<file path="src/rtl/ultra_sonic_responder.sv">
// rtl/ultra_sonic_responder.sv - ultrasonic range sensor emulator: trigger qualification, delayed echo, holdoff
// Echo width is the latched distance scaled by ECHO_SHIFT, or a fixed no-target width for zero distance.
module ultra_sonic_responder #(
    parameter int TRIG_MIN_CYCLES   = 500,
    parameter int ECHO_DELAY_CYCLES = 1000,
    parameter int ECHO_SHIFT        = 6,
    parameter int NO_TARGET_CYCLES  = 1900000,
    parameter int HOLDOFF_CYCLES    = 3000000
) (
    input  logic        clk,
    input  logic        reset,
    input  logic        trigger,
    input  logic [15:0] cfg_distance,
    input  logic        cfg_valid,
    output logic        echo,
    output logic        busy,
    output logic        short_trig,
    output logic        echo_done,
    output logic [7:0]  ping_count
);

    typedef enum logic [2:0] {IDLE, TRIG_HIGH, DELAY, ECHO, HOLDOFF} state_t;

    localparam logic [23:0] TRIG_MIN   = 24'(TRIG_MIN_CYCLES);
    localparam logic [23:0] DELAY_LAST = 24'(ECHO_DELAY_CYCLES - 1);
    localparam logic [23:0] HOLD_LAST  = 24'(HOLDOFF_CYCLES - 1);
    localparam logic [23:0] NO_TARGET  = 24'(NO_TARGET_CYCLES);

    state_t      state;
    logic [23:0] trig_count;
    logic [23:0] phase_count;
    logic [23:0] echo_width;
    logic [15:0] distance;
    logic [15:0] working;
    logic        trig_prev;

    // Widened to 24 bits before shifting so large distances are not truncated.
    always_comb begin
        echo_width = NO_TARGET;
        if (working != 16'd0) begin
            echo_width = {8'd0, working} << ECHO_SHIFT;
        end
    end

    assign echo = (state == ECHO);
    assign busy = (state != IDLE);

    always_ff @(posedge clk) begin
        if (reset) begin
            state       <= IDLE;
            trig_count  <= '0;
            phase_count <= '0;
            distance    <= '0;
            working     <= '0;
            trig_prev   <= 1'b1;
            short_trig  <= 1'b0;
            echo_done   <= 1'b0;
            ping_count  <= '0;
        end else begin
            trig_prev  <= trigger;
            short_trig <= 1'b0;
            echo_done  <= 1'b0;
            if (cfg_valid) begin
                distance <= cfg_distance;
            end
            case (state)
                IDLE: begin
                    // Prev sample starts at 1 so a trigger held across reset/holdoff needs a fresh edge.
                    if (trigger && !trig_prev) begin
                        state      <= TRIG_HIGH;
                        trig_count <= 24'd1;
                    end
                end
                TRIG_HIGH: begin
                    if (trigger) begin
                        if (trig_count < TRIG_MIN) begin
                            trig_count <= trig_count + 24'd1;
                        end
                    end else begin
                        trig_count <= '0;
                        if (trig_count >= TRIG_MIN) begin
                            state       <= DELAY;
                            working     <= distance;
                            phase_count <= '0;
                        end else begin
                            state      <= IDLE;
                            short_trig <= 1'b1;
                        end
                    end
                end
                DELAY: begin
                    if (phase_count == DELAY_LAST) begin
                        state       <= ECHO;
                        phase_count <= '0;
                    end else begin
                        phase_count <= phase_count + 24'd1;
                    end
                end
                ECHO: begin
                    if (phase_count == echo_width - 24'd1) begin
                        state       <= HOLDOFF;
                        phase_count <= '0;
                        echo_done   <= 1'b1;
                        ping_count  <= ping_count + 8'd1;
                    end else begin
                        phase_count <= phase_count + 24'd1;
                    end
                end
                HOLDOFF: begin
                    if (phase_count == HOLD_LAST) begin
                        state       <= IDLE;
                        phase_count <= '0;
                    end else begin
                        phase_count <= phase_count + 24'd1;
                    end
                end
                default: state <= IDLE;
            endcase
        end
    end

endmodule
</file>
<file path="config.mk">
export PLATFORM = ihp-sg13g2
export DESIGN_NAME = ultra_sonic_responder
export DESIGN_NICKNAME = d
export VERILOG_FILES = /design/src/rtl/ultra_sonic_responder.sv
export SDC_FILE = /design/constraint.sdc
export NUM_CORES = 1
export LEC_CHECK = 0
export BUFFER_PORTS_ARGS = -buffer_cell sg13g2_buf_2
export CORE_UTILIZATION = 55
export CTS_CLUSTER_SIZE = 4
export DETAILED_ROUTE_END_ITERATION = 7
export GPL_TIMING_DRIVEN = 0
export PLACE_DENSITY_LB_ADDON = 0.12
export REMOVE_ABC_BUFFERS = 1
export SLEW_MARGIN = 20
export SYNTH_ARGS = -nofsm -noshare
export SYNTH_HDL_FRONTEND = slang
export SYNTH_SLANG_ARGS = --single-unit
</file>
<file path="constraint.sdc">
create_clock -name clk -period 3.1 [get_ports clk]
set_input_delay 0.465 -clock clk [delete_from_list [all_inputs] [get_ports clk]]
set_output_delay 0.465 -clock clk [all_outputs]
set_load 0.05 [all_outputs]
</file>
==> results of run 1 <==
logic make-up (layout without fill, tap and decap cells):
| kind of cell | count (synthesis) | count (layout) | share of synthesized area |
|---|---|---|---|
| flip-flops | 94 | 94 | 0.472 |
| XOR/XNOR | 40 | 40 | 0.0595 |
| other | 1 | 94 | 0.000744 |
| multiplexers | 7 | 7 | 0.0130 |
| AND/OR/NAND/NOR | 319 | 319 | 0.297 |
| AO/OA/AOI/OAI | 98 | 98 | 0.0966 |
| buffers and inverters | 70 | 104 | 0.0610 |
through the flow:
stage                     setup slack (ns)  hold WS (ns)
after floorplan                      0.879         0.264
after global placement               0.156         0.280
after detailed placement             0.302         0.278
after CTS                            0.287         0.286
after global routing                0.0595         0.275
final                                0.298         0.287
Yosys cell counts, types with 7 or more instances:
cell / count / share of area
xnor2_1: 24 / 0.036
dfrbpq_1: 94 / 0.47
nand4_1: 18 / 0.020
nand2b_1: 23 / 0.021
nand2_1: 73 / 0.054
buf_4: 9 / 0.013
and2_1: 15 / 0.014
nor2b_1: 16 / 0.015
inv_1: 18 / 0.010
nor4_1: 21 / 0.023
and3_1: 7 / 0.0091
o21ai_1: 19 / 0.018
mux2_1: 7 / 0.013
or2_1: 11 / 0.010
nor3_1: 26 / 0.024
a21oi_1: 66 / 0.061
xor2_1: 16 / 0.024
buf_1: 37 / 0.028
nor2_1: 65 / 0.048
nand3_1: 19 / 0.018
placed cells by master, fill, tap and decap left out, types with 5 or more instances in the layout:
cell	synthesis	final
dfrbpq_1	94	94
tiehi	1	94
nand2_1	73	73
a21oi_1	66	66
nor2_1	65	65
buf_1	37	36
buf_2	3	31
nor3_1	26	26
xnor2_1	24	24
nand2b_1	23	23
nor4_1	21	21
inv_1	18	20
nand3_1	19	19
o21ai_1	19	19
nand4_1	18	18
nor2b_1	16	16
xor2_1	16	16
buf_8	3	16
and2_1	15	15
or2_1	11	11
and3_1	7	7
mux2_1	7	7
and4_1	6	6
a221oi_1	6	6
or4_1	5	5
or3_1	5	5
state kept, by name, summed over array words and instances (netlist names):
signal       count
trig_count      24
distance        16
ping_count       8
echo_done        1
working         16
short_trig       1
state            3
phase_count     24
trig_prev        1
power breakdown:
group	switching, mW	internal, mW
registers	0.00463	1.65
clock network	0.302	0.391
logic	0.0428	0.0220
total	0.349	2.07
layer usage:
metal,GRT usage,routed length [µm],part of all wire,vias to the layer above
Metal5,0,15,0.00095,-
Metal4,0,580,0.037,4
Metal3,0.129,7080,0.45,126
Metal2,0.199,8190,0.52,1924
Metal1,-,-,-,2376
path summary, 6_finish.rpt:
path	cells after the start	from	slack, ns	end
setup / recovery	10	working[7]$_SDFFE_PP0P_	0.30	ping_count[7]$_SDFFE_PP0P_
hold / removal	1	trig_count[20]$_SDFFE_PP0P_	0.29	trig_count[20]$_SDFFE_PP0P_
hold reg to reg	1	trig_count[20]$_SDFFE_PP0P_	0.29	trig_count[20]$_SDFFE_PP0P_
setup reg to reg	10	working[7]$_SDFFE_PP0P_	0.30	ping_count[7]$_SDFFE_PP0P_
layout make-up:
| class | count | area [µm²] | area share |
|---|---|---|---|
| sequential | 94 | 4600 | 0.423 |
| multi-input combinational | 464 | 4540 | 0.418 |
| inverter | 18 | 98.0 | 0.00901 |
| clock inverter | 2 | 10.9 | 0.00100 |
| clock buffer | 17 | 392 | 0.0360 |
| timing repair buffer | 67 | 543 | 0.0499 |
| tie | 94 | 682 | 0.0627 |
==> impl_metrics.csv, run 1 <==
group,metric,value,unit
outcome,violations,"fanout limit",
global_route,grt_overflow,0,
route,drtPass1Iterations,4,
setup_path,cp_slowest_cell,"nand4_1",
layout,fin_cells,756,
clock_tree,cts_resized,0,
global_route,grt_pass1_wl,26800,µm
layout,drive_gt1_frac,0.0714,
power,p_leak,432,nW
route,ant_nets,0,
clock_tree,cts_tree,"done",
die,nWellTaps,0,
timing,period_needed,2.80,ns
job,maxCapViolations,0,
die,core,0.0170,mm²
clock_tree,clock_latency,0.33,ns
die,fp-row-count,34,
layout,diodes,0,
timing,setup_tns,0,ns
layout,area_growth,11.5,%
die,io_pins,32,
synth,synthCells,629,
synth,seq_area_frac_synth,0.472,
route,wl,15900,µm
layout,postLayoutCoreUtil,0.639,
clock_tree,cts_inserted_buffers,17,
power,power.density,222,mW/mm²
setup_path,critical_path.max_fanout,8,
setup_path,critical_path_arrival,3.02,ns
clock_tree,cts_sinks,94,
timing,drv_fanout,1,
timing,setup_viol,0,
placement,place_inst,737,
clock_tree,cts_setup_buffers,0,
timing,fin_crit_sh,0.904,
layout,nNetsFinal,776,
setup_path,crit_required,3.32,ns
hold_path,hp-class,"reg2reg",
synth,synth_warnings,1,
placement,place_congestion,0.485,
setup_path,critical_path_buf_inv_count,1,
timing,slew_headroom,0.802,
global_route,antenna_found_initial,0,
synth,avgSynthCellArea,15.5,µm²
route,wl_per_cell,21.0,µm
setup_path,path_delay_family,"simple AND/OR/NAND/NOR gates",
global_route,grt_max_degree,17,
setup_path,cpPeakStageDelay,0.46,ns
power,p_total,2.42,mW
timing,finalMaxSlewViolations,0,
route,drt_iter0_markers,245,
die,die_area,0.0283,mm²
synth,ys_types,32,
synth,synth_area,0.00975,mm²
timing,hold_viol,0,
timing,finClkSkew,0.00703,ns
setup_path,crit_chain,"buf_1, or4_1, nor4_2, or3_1, nand4_1, a221oi_1, nand4_1, or2_1, nor4_2, mux2_1",
placement,place_area,0.0105,mm²
global_route,grt_use_total,0.0801,
layout,n_fill_cell,870,
setup_path,critPathLaunchType,"flop",
die,fp.dieW,168,µm
global_route,grt_pass1_vias,4557,
route,viasPerCell,5.86,
setup_path,crit_path_end_kind,"flop",
placement,port_buffers,31,
layout,final_area,0.0109,mm²
die,die_y,168,µm
route,drt_drc_violations_left,0,
die,initial_utilization,0.573,
setup_path,critPathKind,"reg2reg",
power,vdd_drop_max,3960,µV
route,vias,4430,
synth,synth_seq_cells,94,
timing,worstMarginPinSlew,0.497,ns
clock_tree,clk_pin_slew,0.04,ns
placement,post-dp-hpwl,12100,µm
clock_tree,cts_buffer_depth,2,
synth,synth_flop_cell,"dfrbpq_1",
clock_tree,htree_levels,4,
outcome,status,"finished, violations left",
clock_tree,cts-root-buf,"buf_4",
timing,fmax,357,MHz
timing,rsz0062_at_grt,"false",
clock_tree,postCtsHoldBufs,0,
(Power assumes the default switching activity.)
==> inputs of run 2 (changes only) <==
--- a/config.mk
+++ b/config.mk
@@ -6,7 +6,7 @@
 export NUM_CORES = 1
 export LEC_CHECK = 0
 export BUFFER_PORTS_ARGS = -buffer_cell sg13g2_buf_2
-export CORE_UTILIZATION = 55
+export CORE_UTILIZATION = 66
 export CTS_CLUSTER_SIZE = 4
 export DETAILED_ROUTE_END_ITERATION = 7
 export GPL_TIMING_DRIVEN = 0
==> run 2 against run 1 <==
Against the previous run: first-iteration DRC count increased by 33%; global-route usage increased by 1.5 points; critical path type unchanged; count of clock-buffer cells in the layout unchanged; the run still ends with fanout limit unresolved; non-clock buffer count increased by 1; largest cell class unchanged; design area about the same; sequential power about the same; cell count increased by 0.13%; utilization increased by 13 points; flip-flop and latch count unchanged; clock power decreased by 1%; critical path depth unchanged.
==> impl_metrics.csv, run 2 (synthesis results as in run 1) <==
group,metric,value,unit
placement,port_buffers,31,
setup_path,path_delay_family,"simple AND/OR/NAND/NOR gates",
timing,slew_headroom,0.799,
timing,rsz0062_at_grt,"false",
route,drt_drc_violations_left,0,
clock_tree,postCtsHoldBufs,0,
route,drtPass1Iterations,4,
global_route,grt_pass1_vias,4541,
timing,setup_viol,0,
timing,drv_fanout,1,
setup_path,crit_required,3.32,ns
hold_path,hp-class,"reg2reg",
setup_path,rrSetupSlack,0.32,ns
layout,fin_cells,757,
setup_path,worstRegToRegCells,10,
route,wl_per_cell,21.9,µm
die,fp-row-count,31,
setup_path,cp.depth,10,
setup_path,crit_path_end_kind,"flop",
outcome,status,"finished, violations left",
layout,nNetsFinal,777,
clock_tree,cts_sinks,94,
global_route,grt_max_degree,17,
timing,fmax,359,MHz
clock_tree,cts_inserted_buffers,17,
power,p_leak,260,nW
setup_path,cpPeakStageDelay,0.46,ns
route,wl,16600,µm
die,die_area,0.0245,mm²
setup_path,critPathKind,"reg2reg",
route,ant_nets,0,
timing,hold_viol,0,
global_route,grt_use_total,0.0952,
power,pwr-share-seq,0.688,
clock_tree,cts_tree,"done",
setup_path,critical_path.max_fanout,8,
clock_tree,clk_pin_slew,0.04,ns
power,internal_power,2.07,mW
clock_tree,cts_resized,0,
power,combPwrFrac,0.028,
global_route,grt_overflow,0,
timing,setup_tns,0,ns
power,switching_share,0.142,
power,clkPwrFrac,0.284,
timing,worstMarginPinSlew,0.503,ns
clock_tree,cts-root-buf,"buf_4",
setup_path,critical_path_arrival,3.00,ns
setup_path,cp_slowest_cell,"nand4_1",
setup_path,crit_chain,"buf_1, or4_1, nor4_2, or3_1, nand4_1, a221oi_1, nand4_1, or2_1, nor4_2, mux2_1",
die,io_pins,32,
placement,post-dp-hpwl,13000,µm
clock_tree,cts_setup_buffers,0,
route,viasPerCell,6.08,
power,p_sw,343,µW
timing,period_needed,2.78,ns
layout,reg_top3,"phase_count: 24 flops, trig_count: 24 flops",
layout,diodes,0,
die,fp.dieW,157,µm
layout,layout_common_cells,"dfrbpq_1, tiehi, nand2_1",
placement,place_inst,738,
job,maxCapViolations,0,
global_route,grt_pass1_wl,27400,µm
setup_path,critical_path_buf_inv_count,1,
clock_tree,cts_buffer_depth,2,
die,initial_utilization,0.688,
layout,area_growth,11.6,%
placement,place_congestion,0.494,
timing,fin_crit_sh,0.898,
timing,finalMaxSlewViolations,0,
outcome,violations,"fanout limit",
power,vdd_drop_max,2940,µV
route,vias,4601,
setup_path,critPathLaunchType,"flop",
global_route,antenna_found_initial,0,
power,power.density,221,mW/mm²
clock_tree,htree_levels,4,
route,drt_iter0_markers,327,
clock_tree,clock_latency,0.33,ns
timing,finClkSkew,0.00479,ns
die,core,0.0142,mm²
die,die_y,157,µm
layout,drive_gt1_frac,0.0713,
hold_path,hold_depth,2,
die,nWellTaps,0,
==> run 2: power by group through the flow <==
stage	sequential, mW	clock, mW	combinational [mW]
CTS	1.66	0.698	0.0652
detailed placement	1.68	0	0.0648
global route	1.66	0.742	0.0772
floorplan	1.68	0	0.0318
finish	1.66	0.683	0.0677
global placement	1.68	0	0.0543
==> run 2: worst register-to-register path, delay by kind of cell (launching register included) <==
family / cells / stage delay [ns]
AND/OR/NAND/NOR: 7 / 1.94
flip-flops: 1 / 0.21
AO/OA/AOI/OAI: 1 / 0.18
multiplexers: 1 / 0.18
buffers and inverters: 1 / 0.15
==> run 2: cell type report <==
class | instances | area, µm²
sequential | 94 | 4600
multi-input combinational | 464 | 4540
fill | 634 | 3290
tie | 94 | 682
timing repair buffer | 68 | 550
clock buffer | 17 | 392
inverter | 18 | 98.0
clock inverter | 2 | 10.9
==> run 2: final timing paths <==
check,startpoint,end
setup / recovery,working[7]$_SDFFE_PP0P_,ping_count[7]$_SDFFE_PP0P_
hold / removal,distance[8]$_SDFFE_PP0P_,working[8]$_SDFFE_PP0P_
setup reg to reg,working[7]$_SDFFE_PP0P_,ping_count[7]$_SDFFE_PP0P_
hold reg to reg,distance[8]$_SDFFE_PP0P_,working[8]$_SDFFE_PP0P_
==> run 2: metal layers <==
metal | GRT usage | part of all wire | vias to the layer above | wire length [µm]
Metal1 | - | - | 2372 | -
Metal2 | 0.253 | 0.54 | 2062 | 8910
Metal3 | 0.138 | 0.41 | 165 | 6760
Metal4 | 0.00317 | 0.054 | 2 | 893
Metal5 | 0 | 0.00090 | - | 15
==> run 2: per-stage QoR <==
stage / power (mW) / area [µm²] / setup WS [ns] / hold slack (ns) / util
6_report: 2.41 / 10900 / 0.317 / 0.295 / 0.768
5_1_grt: 2.48 / 10900 / 0.0805 / 0.279 / 0.768
4_1_cts: 2.42 / 10900 / 0.288 / 0.296 / 0.768
3_5_place_dp: 1.74 / 10500 / 0.304 / 0.284 / 0.739
3_3_place_gp: 1.73 / 10200 / 0.211 / 0.281 / 0.720
2_1_floorplan: 1.71 / 9930 / 0.879 / 0.264 / -
==> inputs of run 3 (changes only) <==
--- a/config.mk
+++ b/config.mk
@@ -6,7 +6,9 @@
 export NUM_CORES = 1
 export LEC_CHECK = 0
 export BUFFER_PORTS_ARGS = -buffer_cell sg13g2_buf_2
-export CORE_UTILIZATION = 66
+export CELL_PAD_IN_SITES_DETAIL_PLACEMENT = 2
+export CELL_PAD_IN_SITES_GLOBAL_PLACEMENT = 2
+export CORE_UTILIZATION = 44
 export CTS_CLUSTER_SIZE = 4
 export DETAILED_ROUTE_END_ITERATION = 7
 export GPL_TIMING_DRIVEN = 0
==> run 3 against run 2 <==
Against the previous run: the run still ends with fanout limit unresolved; largest power group unchanged; sequential power is essentially flat; total power increased by 19%; sequential share of layout area down 1.3 points; design area up 3.3%; non-clock buffer count is 1 lower; via count shrank 2.5%.
==> impl_metrics.csv, run 3 (synthesis results as in run 1) <==
group,metric,value,unit
clock_tree,postCtsHoldBufs,0,
power,internal_power,2.45,mW
clock_tree,clock_latency,0.30,ns
route,drtPass1Iterations,4,
power,vdd_drop_max,5730,µV
route,viasPerCell,5.93,
global_route,grt_pass1_wl,31900,µm
layout,nNetsFinal,776,
layout,layout_common_cells,"dfrbpq_1, tiehi, nand2_1",
placement,place_ws,0.175,ns
die,initial_utilization,0.446,
setup_path,rrSetupSlack,0.55,ns
clock_tree,cts_resized,0,
route,wl,19800,µm
route,wl_per_cell,26.2,µm
placement,port_buffers,31,
layout,drive_gt1_frac,0.0728,
clock_tree,clk_pin_slew,0.03,ns
power,switching_share,0.145,
route,drt_iter0_markers,184,
outcome,violations,"fanout limit",
setup_path,critical_path.max_fanout,8,
route,drt_drc_violations_left,0,
timing,period_needed,2.55,ns
timing,worstMarginPinSlew,0.433,ns
setup_path,critPathKind,"reg2reg",
layout,area_growth,15.3,%
timing,slew_headroom,0.827,
timing,drv_fanout,1,
power,clkPwrFrac,0.397,
die,fp.dieW,184,µm
timing,fmax,392,MHz
clock_tree,cts_setup_buffers,0,
global_route,grt_use_total,0.0819,
placement,place_congestion,0.466,
placement,post-dp-hpwl,15300,µm
timing,finalMaxSlewViolations,0,
layout,postLayoutCoreUtil,0.514,
hold_path,hp-class,"reg2reg",
setup_path,crit_path_end_kind,"flop",
timing,setup_slack,0.548,ns
die,die_y,184,µm
power,p_sw,416,µW
clock_tree,cts-root-buf,"buf_8",
power,combPwrFrac,0.024,
die,core,0.0219,mm²
layout,final_area,0.0112,mm²
outcome,status,"finished, violations left",
timing,setup_viol,0,
layout,reg_top3,"phase_count: 24 flops, trig_count: 24 flops",
clock_tree,cts_inserted_buffers,17,
die,fp-row-count,39,
route,ant_nets,0,
timing,hold_slack,0.293,ns
die,io_pins,32,
setup_path,worstRegToRegCells,11,
setup_path,critical_path_arrival,2.72,ns
clock_tree,cts_sinks,94,
die,nWellTaps,0,
global_route,grt_overflow,0,
power,pwr-share-seq,0.579,
power,p_total,2.87,mW
global_route,grt_max_degree,17,
clock_tree,htree_levels,4,
placement,place_area,0.0105,mm²
job,maxCapViolations,0,
timing,fin_crit_sh,0.823,
timing,hold_viol,0,
power,p_leak,696,nW
global_route,grt_pass1_vias,4919,
layout,diodes,0,
timing,finClkSkew,0.00514,ns
hold_path,hold_depth,2,
global_route,antenna_found_initial,0,
clock_tree,cts_tree,"done",
timing,rsz0062_at_grt,"false",
clock_tree,cts_buffer_depth,2,
route,vias,4486,
setup_path,crit_required,3.26,ns
setup_path,critPathLaunchType,"flop",
die,die_area,0.0338,mm²
power,power.density,255,mW/mm²
==> run 3: area by class of cell <==
class	instances	area, µm²
timing repair buffer	67	550
multi-input combinational	464	4540
fill	1411	10600
inverter	18	98.0
sequential	94	4600
clock inverter	2	10.9
tie	94	682
clock buffer	17	749
==> run 3: power groups by stage <==
stage                     clock network, mW  registers [mW]  logic [mW]
after floorplan                           0            1.68      0.0318
after global placement                    0            1.68      0.0561
after detailed placement                  0            1.68      0.0665
after CTS                              1.16            1.66      0.0671
after global routing                   1.21            1.66      0.0794
final                                  1.14            1.66      0.0690
==> run 3: final timing paths <==
check	start	endpoint
max	state[0]$_SDFFE_PP0P_	phase_count[19]$_SDFFE_PP0P_
min	distance[8]$_SDFFE_PP0P_	working[8]$_SDFFE_PP0P_
max reg2reg	state[0]$_SDFFE_PP0P_	phase_count[19]$_SDFFE_PP0P_
min reg2reg	distance[8]$_SDFFE_PP0P_	working[8]$_SDFFE_PP0P_
==> run 3: layer usage <==
layer   vias to the layer above  track usage  wire, µm
Metal5                        -            0         4
Metal4                        3            0       118
Metal3                       32        0.123      8220
Metal2                     2069        0.214     11500
Metal1                     2382            -         -
==> run 3: critical path: stages (launching register included) <==
cell and delay [ns]:
dfrbpq_1 0.19, buf_1 0.17, nor2b_1 0.17, nand2_1 0.11, a21oi_1 0.24, buf_1 0.32, nor2_1 0.25, nor4_1 0.30
and3_1 0.29, nand4_1 0.16, xnor2_1 0.12, nor3_1 0.09
==> run 3: stage by stage <==
step | std cells | setup TNS [ns]
2_1_floorplan | 670 | 0
3_3_place_gp | 701 | -0.0572
3_5_place_dp | 735 | 0
4_1_cts | 754 | 0
5_1_grt | 756 | 0
6_report | 756 | 0
